$ cat config.mk
export PLATFORM = asap7
export DESIGN_NAME = deser_arbiter_flat
export DESIGN_NICKNAME = d
export VERILOG_FILES = /design/src/rtl/deser_arb_pkg.sv /design/src/rtl/deser_arbiter_if.sv /design/src/rtl/deser_arbiter_rr_picker.sv /design/src/rtl/deser_arbiter.sv /design/src/flat_wrapper.sv
export SDC_FILE = /design/constraint.sdc
export NUM_CORES = 1
export LEC_CHECK = 0
export BUFFER_PORTS_ARGS = -buffer_cell BUFx2_ASAP7_75t_R
export CAP_MARGIN = 10
export CORE_UTILIZATION = 45
export CORNER = BC
export DETAILED_ROUTE_END_ITERATION = 8
export PLACE_DENSITY = 0.65
export RECOVER_POWER = 100
export SLEW_MARGIN = 15
export SYNTH_ARGS = -nofsm -noshare
export SYNTH_HDL_FRONTEND = slang
export SYNTH_SLANG_ARGS = --single-unit
$ cat constraint.sdc
# times in ps, capacitances in fF
create_clock -name clk_100KHz -period 270 [get_ports clk_100KHz]
set_input_delay 54 -clock clk_100KHz [delete_from_list [all_inputs] [get_ports clk_100KHz]]
set_output_delay 54 -clock clk_100KHz [all_outputs]
set_load 2 [all_outputs]
$ cat src/rtl/deser_arb_pkg.sv
// rtl/deser_arb_pkg.sv - shared types and constants for the deserializer arbiter
package deser_arb_pkg;

   typedef enum logic [1:0] {IDLE, SHIFT, WAIT_RDY, ACK} arb_state_t;

   localparam int BITS_PER_BYTE = 8;

endpackage

$ cat src/rtl/deser_arbiter_if.sv
// rtl/deser_arbiter_if.sv - source, deserializer and byte-output signals of the arbiter
interface deser_arbiter_if #(
   parameter int N_SRC = 4,
   parameter int SRC_W = $clog2(N_SRC)
);

   logic [N_SRC-1:0] req;
   logic [N_SRC-1:0] src_data;
   logic [N_SRC-1:0] src_write;
   logic [N_SRC-1:0] gnt;
   logic             deser_data_in;
   logic             deser_write_in;
   logic             deser_ack_in;
   logic             deser_data_ready;
   logic [7:0]       deser_data_out;
   logic             out_valid;
   logic             out_ready;
   logic [7:0]       out_data;
   logic [SRC_W-1:0] out_src;
   logic             err_timeout;

   // slave is the arbiter itself; master is everything around it
   modport slave (
      input  req, src_data, src_write, deser_data_ready, deser_data_out, out_ready,
      output gnt, deser_data_in, deser_write_in, deser_ack_in,
             out_valid, out_data, out_src, err_timeout
   );

   modport master (
      output req, src_data, src_write, deser_data_ready, deser_data_out, out_ready,
      input  gnt, deser_data_in, deser_write_in, deser_ack_in,
             out_valid, out_data, out_src, err_timeout
   );

endinterface

$ cat src/rtl/deser_arbiter_rr_picker.sv
// rtl/deser_arbiter_rr_picker.sv - combinational round-robin pick starting after last_gnt
module rr_picker #(
   parameter int N_SRC = 4,
   parameter int SRC_W = $clog2(N_SRC)
) (
   input  logic [N_SRC-1:0] req,
   input  logic [SRC_W-1:0] last_gnt,
   output logic             any,
   output logic [SRC_W-1:0] idx
);

   logic [SRC_W-1:0] cand;

   // Walk from farthest to nearest so the closest requester after last_gnt wins.
   always_comb begin
      any  = |req;
      idx  = '0;
      cand = '0;
      for (int k = N_SRC; k >= 1; k--) begin
         cand = SRC_W'((int'(last_gnt) + k) % N_SRC);
         if (req[cand]) begin
            idx = cand;
         end
      end
   end

endmodule

$ cat src/rtl/deser_arbiter.sv
// rtl/deser_arbiter.sv - round-robin sharing of one deserializer among N_SRC serial sources
module deser_arbiter
   import deser_arb_pkg::*;
#(
   parameter int N_SRC   = 4,
   parameter int SRC_W   = $clog2(N_SRC),
   parameter int TIMEOUT = 32
) (
   input  logic           clk_100KHz,
   input  logic           reset,
   deser_arbiter_if.slave bus
);

   localparam int TMR_W = $clog2(TIMEOUT + 1);

   arb_state_t       state;
   arb_state_t       state_next;
   logic [SRC_W-1:0] cur;
   logic [SRC_W-1:0] last_gnt;
   logic [3:0]       bit_cnt;
   logic [TMR_W-1:0] timer;
   logic             ack_seen;

   logic             pick_any;
   logic [SRC_W-1:0] pick_idx;
   logic             fwd_write;
   logic             last_bit;
   logic             slot_free;
   logic             capture;
   logic             timed_out;
   logic             ack_done;

   rr_picker #(.N_SRC(N_SRC), .SRC_W(SRC_W)) u_picker (
      .req      (bus.req),
      .last_gnt (last_gnt),
      .any      (pick_any),
      .idx      (pick_idx)
   );

   assign fwd_write = bus.deser_write_in;
   assign last_bit  = fwd_write && (bit_cnt == 4'(BITS_PER_BYTE - 1));
   assign slot_free = !bus.out_valid || bus.out_ready;
   assign capture   = (state == WAIT_RDY) && bus.deser_data_ready && slot_free;
   assign timed_out = (state == WAIT_RDY) && !bus.deser_data_ready && (timer == TMR_W'(TIMEOUT));
   // ack_seen guarantees ack stays up for two cycles even if data_ready drops early
   assign ack_done  = (state == ACK) && ack_seen && !bus.deser_data_ready;

   always_ff @(posedge clk_100KHz or posedge reset) begin
      if (reset) begin
         state <= IDLE;
      end else begin
         state <= state_next;
      end
   end

   always_comb begin
      state_next = state;
      case (state)
         IDLE:     if (pick_any) state_next = SHIFT;
         SHIFT:    if (last_bit) state_next = WAIT_RDY;
         WAIT_RDY: begin
            if (capture)        state_next = ACK;
            else if (timed_out) state_next = IDLE;
         end
         ACK:      if (ack_done) state_next = IDLE;
         default:  state_next = IDLE;
      endcase
   end

   always_comb begin
      bus.deser_data_in  = 1'b0;
      bus.deser_write_in = 1'b0;
      if (state == SHIFT) begin
         bus.deser_data_in  = bus.src_data[cur];
         bus.deser_write_in = bus.src_write[cur];
      end
   end

   always_ff @(posedge clk_100KHz or posedge reset) begin
      if (reset) begin
         cur              <= '0;
         last_gnt         <= SRC_W'(N_SRC - 1);
         bit_cnt          <= '0;
         timer            <= '0;
         ack_seen         <= 1'b0;
         bus.gnt          <= '0;
         bus.deser_ack_in <= 1'b0;
         bus.out_valid    <= 1'b0;
         bus.out_data     <= '0;
         bus.out_src      <= '0;
         bus.err_timeout  <= 1'b0;
      end else begin
         if (state == IDLE && pick_any) begin
            cur     <= pick_idx;
            bus.gnt <= N_SRC'(1) << pick_idx;
         end

         if (fwd_write) begin
            bit_cnt <= last_bit ? 4'd0 : bit_cnt + 4'd1;
         end
         if (last_bit) begin
            bus.gnt <= '0;
         end

         // timer only advances while the deserializer has nothing to present
         if (state != WAIT_RDY) begin
            timer <= '0;
         end else if (!bus.deser_data_ready && !timed_out) begin
            timer <= timer + TMR_W'(1);
         end

         if (capture) begin
            bus.out_data     <= bus.deser_data_out;
            bus.out_src      <= cur;
            bus.out_valid    <= 1'b1;
            bus.deser_ack_in <= 1'b1;
         end else if (bus.out_ready) begin
            bus.out_valid <= 1'b0;
         end

         if (timed_out) begin
            bus.err_timeout <= 1'b1;
            last_gnt        <= cur;
         end

         ack_seen <= (state == ACK) && !ack_done;
         if (ack_done) begin
            bus.deser_ack_in <= 1'b0;
            last_gnt         <= cur;
         end
      end
   end

endmodule

$ cat src/flat_wrapper.sv
// flat-port wrapper written by rule: the top's interface ports become plain ports
module deser_arbiter_flat import deser_arb_pkg::*;
#(
   parameter int N_SRC   = 4,
   parameter int SRC_W   = $clog2(N_SRC),
   parameter int TIMEOUT = 32
)
  (clk_100KHz, reset, bus_req, bus_src_data, bus_src_write, bus_deser_data_ready, bus_deser_data_out, bus_out_ready, bus_gnt, bus_deser_data_in, bus_deser_write_in, bus_deser_ack_in, bus_out_valid, bus_out_data, bus_out_src, bus_err_timeout);
  deser_arbiter_if #(.N_SRC(N_SRC), .SRC_W(SRC_W)) bus_i ();
  input  logic clk_100KHz;
  input  logic reset;
  input wire logic [$bits(bus_i.req)-1:0] bus_req;
  input wire logic [$bits(bus_i.src_data)-1:0] bus_src_data;
  input wire logic [$bits(bus_i.src_write)-1:0] bus_src_write;
  input wire logic [$bits(bus_i.deser_data_ready)-1:0] bus_deser_data_ready;
  input wire logic [$bits(bus_i.deser_data_out)-1:0] bus_deser_data_out;
  input wire logic [$bits(bus_i.out_ready)-1:0] bus_out_ready;
  output wire logic [$bits(bus_i.gnt)-1:0] bus_gnt;
  output wire logic [$bits(bus_i.deser_data_in)-1:0] bus_deser_data_in;
  output wire logic [$bits(bus_i.deser_write_in)-1:0] bus_deser_write_in;
  output wire logic [$bits(bus_i.deser_ack_in)-1:0] bus_deser_ack_in;
  output wire logic [$bits(bus_i.out_valid)-1:0] bus_out_valid;
  output wire logic [$bits(bus_i.out_data)-1:0] bus_out_data;
  output wire logic [$bits(bus_i.out_src)-1:0] bus_out_src;
  output wire logic [$bits(bus_i.err_timeout)-1:0] bus_err_timeout;
  assign bus_i.req = bus_req;
  assign bus_i.src_data = bus_src_data;
  assign bus_i.src_write = bus_src_write;
  assign bus_i.deser_data_ready = bus_deser_data_ready;
  assign bus_i.deser_data_out = bus_deser_data_out;
  assign bus_i.out_ready = bus_out_ready;
  assign bus_gnt = bus_i.gnt;
  assign bus_deser_data_in = bus_i.deser_data_in;
  assign bus_deser_write_in = bus_i.deser_write_in;
  assign bus_deser_ack_in = bus_i.deser_ack_in;
  assign bus_out_valid = bus_i.out_valid;
  assign bus_out_data = bus_i.out_data;
  assign bus_out_src = bus_i.out_src;
  assign bus_err_timeout = bus_i.err_timeout;
  deser_arbiter #(.N_SRC(N_SRC), .SRC_W(SRC_W), .TIMEOUT(TIMEOUT)) u_core (.clk_100KHz(clk_100KHz), .reset(reset), .bus(bus_i));
endmodule
# [Word-level counts from Yosys, hierarchy flattened]
# Cells that the tools add are included.
[word_totals] register_bits=34 input_bits=24 out_inout_bits=19 wordCells=92
[classes] add_sub_neg=6 order_cmp=5 eq_ne=10 shift=1 mux=35 reduce_logical=23
[op_table] cell="$mux 2" n=11
[op_table] cell="$lt 2x3->1 const B" n=5
[op_table] cell="$bmux 1 s2" n=6
[op_table] cell="$mux 1" n=12
[op_table] cell="$mux 4" n=3
[op_table] cell="$mux 6" n=2
[op_table] cell="$logic_and 1x1->1" n=10
[op_table] cell="$reduce_bool 2->1" n=5
[op_table] cell="$pmux 2 s4" n=1
[op_table] cell="$add 6x1->6 const B" n=1
[op_table] cell="$eq 6x6->1 const B" n=1
[op_table] cell="$ne 2x1->1 const B" n=3
[op_table] cell="$add 2x1->2 const B" n=2
[op_table] cell="$add 2x2->2 const B" n=2
[op_table] cell="$add 4x1->4 const B" n=1
[op_table] cell="$eq 2x2->1 const B" n=2
[op_table] cell="$eq 4x3->1 const B" n=1
[op_table] cell="$logic_not 1->1" n=4
[op_table] cell="$reduce_and 4->1" n=1
[op_table] cell="$reduce_or 4->1" n=1
[op_table] cell="$shl 1x2->4 const A" n=1
[op_table] cell="$ne 3x1->1 const B" n=1
[op_table] cell="$eq 2x1->1 const B" n=1
[op_table] cell="$logic_not 2->1" n=1
[op_table] cell="2 further kinds" n=2

# [Logic depth before layout (Yosys ltp)]
[logic_depth] ltp_word=10 mapped_depth=7 ltp_nobuf=5

# [Hierarchy]
# Synthesis repeated with hierarchy kept, for this count alone.
[unflattened] hier_cells=194 hier_area_um2=26.346
[by_module_without_submodules] mod="deser_arbiter" n_inst=1 cells_each=178 area_each_um2=25.034 seq_area_each_um2=12.889
[by_module_without_submodules] mod="rr_picker" n_inst=1 cells_each=16 area_each_um2=1.312 seq_area_each_um2=0.000

# [Worst setup path after synthesis]
# No wires, ideal clock.
[synth_timing] path_kind="in2reg" start="input port bus_req[1]" end="register, netlist name u_core.bus.gnt[0]" arrival_time_ps=189.3 required_time_ps=265.0 slack_ps=75.7 stages=6 path_buffers=1 cell_sequence="BUFx4f > OR4x1 > NAND3x1 > NOR2x1 > AO32x1 > AND2x2"
[synth_between] elab_chain_len=9 elab_cells_between_ends=18 cone_classes="1 x shift; 14 x mux; 3 x reduce/logical"
[synth_lines] element="from (decl)" line_no="flat_wrapper.sv:12" rtl="input wire logic [$bits(bus_i.req)-1:0] bus_req;"
[synth_lines] element="$bmux 1 s2" line_no="deser_arbiter_rr_picker.sv:21" rtl="if (req[cand]) begin"
[synth_lines] element="$mux 1 (implied by the code)" line_no="deser_arbiter_rr_picker.sv:21"
[synth_lines] element="$mux 2 (4 in a row)" line_no="deser_arbiter_rr_picker.sv:21"
[synth_lines] element="$shl 1x2->4" line_no="deser_arbiter.sv:95" rtl="bus.gnt <= N_SRC'(1) << pick_idx;"
[synth_lines] element="$mux 4" line_no="deser_arbiter.sv:93" rtl="if (state == IDLE && pick_any) begin"
[synth_lines] element="$mux 4" line_no="deser_arbiter.sv:101" rtl="if (last_bit) begin"
# Several ways; a longest one is shown, not always the timed one. The select of a mux whose other input is x is not followed.
# A chain may end at the register's enable or synchronous reset.

# [Worst setup path after layout]
[layout_timing] start="register u_core.cur[0]" end="output port bus_deser_data_in"
[layout_between] elab_chain_len=3
[layout_lines] element="from (decl)" line_no="deser_arbiter.sv:18" rtl="logic [SRC_W-1:0] cur;"
[layout_lines] element="from (signal assigned)" line_no="deser_arbiter.sv:94" rtl="cur <= pick_idx;"
[layout_lines] element="$bmux 1 s2" line_no="deser_arbiter.sv:74" rtl="bus.deser_data_in = bus.src_data[cur];"
[layout_lines] element="$mux 1 (implied by the code)" line_no="deser_arbiter.sv:74"
[layout_lines] element="$mux 1" line_no="deser_arbiter.sv:73" rtl="if (state == SHIFT) begin"
[layout_lines] element="to (decl)" line_no="flat_wrapper.sv:19" rtl="output wire logic [$bits(bus_i.deser_data_in)-1:0] bus_deser_data_in;"
# No other way between the ends. The select of a mux whose other input is x is not followed.

==> reports/results.ini <==
[clocking]
htree_levels=2
clk-insertion-delay-late_ps=37
post_cts_resized=0
cts_inserted_buffers=5
path_clk_slew_ps=23
cts_tree=done
ctsHoldBuffers=0
ctsLongestPathBuffers=2
cts_setup_buffers=0
clock-root-buffer=BUFx2
numClockSinks=34

[synthesis]
syn_inst=187
synth_common_cells=DFFASRHQNx1, INVx1, OA21x2, NAND2x1
synth-main-ff-cell=DFFASRHQNx1
synth-seq-area-share=0.4773
synth_top_cell_area_share=0.4773
ys_types=31
synthTopCellsByArea=DFFASRHQNx1, OA21x2, INVx1
synth.most_common_cell=DFFASRHQNx1
async_reset_ff_frac=1.000
yosysWarnings=1
syn_area_um2=27.00
synth_area_leader_cell=DFFASRHQNx1
synth_seq_cells=34
synth_area_per_cell_um2=0.1444

[layout]
fin_area_um2=33.36
seq_area_um2=12.89
n_fill_cell=332
antenna_cells=0
drive_gt1_frac=0.3916
nNetsFinal=286
areaGrowthSynthToFinish_pct=23.54
multi_input_area_um2=12.01

[status]
outcome=completed

[pwr]
power_mw=0.8482
p_leak_nw=15.87
power-per-cell-area_nw_per_um2=25430
ir_drop_v=0.004658

[floorplan]
dieArea_um2=94.98
die_x_um=9.746
io_pins=43
core_um2=57.97
start_util=0.4658
die_h_um=9.746
std_cell_rows=28

[grt]
grt_pass1_vias=1748
grt_start_max_net_pins=20
grt_overflow=0
grt_pass1_wl_um=792
grt_use_total=0.06440

[sta]
hold_violations=0
finClkSkew_ps=2.809
rsz0062_at_grt=no
relSlewSlack=0.6187
worst_pin_slew_ps=122.0
slew_violations=0
fin_crit_ps=247.9
period_share=0.9180
setup_ws_ps=22.13
clock.fmax_mhz=4034
fin_setup_tns_ps=0
setup_viol=0

[worst_setup_path]
cp-start-kind=flip-flop
cp.required_ps=216
cp.arrival_ps=194
critPathKind=flip-flop to output pin
cp-end-kind=output pin
cp_max_fo=10

[placed_design]
place.gp.congestion=0.5297
place_ws_ps=60.49
hpwlAfterDp_um=360.3
portBuffers=42
dpl_cell_area_um2=32.50

[drt]
drt_first_pass_iters=3
wl_per_cell_um=1.467
drt_iter0_drc=39
postRouteAntennaNets=0
drt-vias-per-instance=5.687
route.vias.total=1814
wirelength_um=468
route.detailed.drc=0

[job]
cap_violations=0

[min_path]
holdCritPathClass=input port to flip-flop

-- critical path: stages (launching register included) --
cell and delay, ps:
DFFASRHQNx1 71, NAND2x1 19, OA211x2 21, INVx1 5, OA211x2 24, BUFx2 16
-- sequential cells by signal (all words and copies together) (netlist names) --
signal,cells
u_core.bus.err_timeout,1
u_core.bus.out_valid,1
u_core.last_gnt,2
u_core.bus.out_src,2
u_core.bus.gnt,4
u_core.state,2
u_core.bus.deser_ack_in,1
u_core.cur,2
u_core.timer,6
u_core.ack_seen,1
u_core.bus.out_data,8
u_core.bit_cnt,4
-- per-layer routing --
metal	GRT usage	wire (um)	share of wire	vias up
M2	0.1561	208	0.44	976
M7	0	0	0	-
M3	0.1120	203	0.43	83
M1	-	-	-	728
M6	0	0	0	0
M4	0.02235	33	0.071	27
M5	0.02770	22	0.047	0
-- where the power goes --
group          switching (mW)  internal, mW
Sequential             0.0593         0.262
Clock                  0.0632        0.0746
Combinational           0.176         0.213
-- cells in the final DEF, fill, tap and decap left out --
cell type	synthesis	layout
BUFx2	4	48
DFFASRHQNx1	34	34
TIEHIx1	1	34
INVx1	30	30
OA21x2	15	15
NAND2x1	13	13
OR2x2	11	11
AND2x2	11	11
AND3x1	7	7
NOR2x1	6	6
AO21x1	6	6
AOI21x1	6	6
OA211x2	6	6
OR4x1	4	5
OAI21x1	4	4
AOI211x1	4	4
XOR2x2	4	4
AND4x1	3	3
OR3x1	3	3
BUFx8	0	3
NOR3x1	2	2
XNOR2x2	2	2
NAND3x1	1	1
OA222x2	1	1
AOI22x1	1	1
OR2x4	1	1
AND4x2	1	1
AO32x1	1	1
-- final cells by class --
class,count,share of cell area
Sequential cell,34,0.3864
Tie cell,34,0.04458
Multi-Input combinational cell,114,0.3601
Tap cell,56,0.04895
Inverter,30,0.03934
Clock buffer,8,0.02666
Timing Repair Buffer,43,0.09397
-- path summary, 6_finish.rpt --
kind,slack (ps),endpoint,cells after the start,from
max,22,bus_deser_data_in,5,u_core.cur[0]
min,27,u_core.bus.out_data[0],2,bus_deser_data_out[0]
max reg2reg,57,u_core.state[1],5,u_core.cur[0]
min reg2reg,39,u_core.bus.err_timeout,1,u_core.bus.err_timeout
max in group asynchronous,157,u_core.bus.out_data[6],3,reset
min in group asynchronous,43,u_core.state[1],2,reset
-- kinds of logic (layout without fill, tap and decap cells) --
family,after synthesis,count (layout),share of synthesized area
compound gates,44,44,0.1874
xor+xnor,6,6,0.03564
buf+inv,38,81,0.07559
flops,34,34,0.4773
other cells,1,34,0.001620
simple gates,64,64,0.2225
-- through the flow --
step | hold slack [ps] | util | cells
after floorplan | 35.93 | - | 220
after global placement | 38.31 | 0.5606 | 311
after detailed placement | 37.78 | 0.5606 | 311
after CTS | 26.36 | 0.5760 | 319
after global routing | 24.82 | 0.5755 | 319
final | 27.29 | 0.5755 | 319
Power figures use the tool's default switching activity.
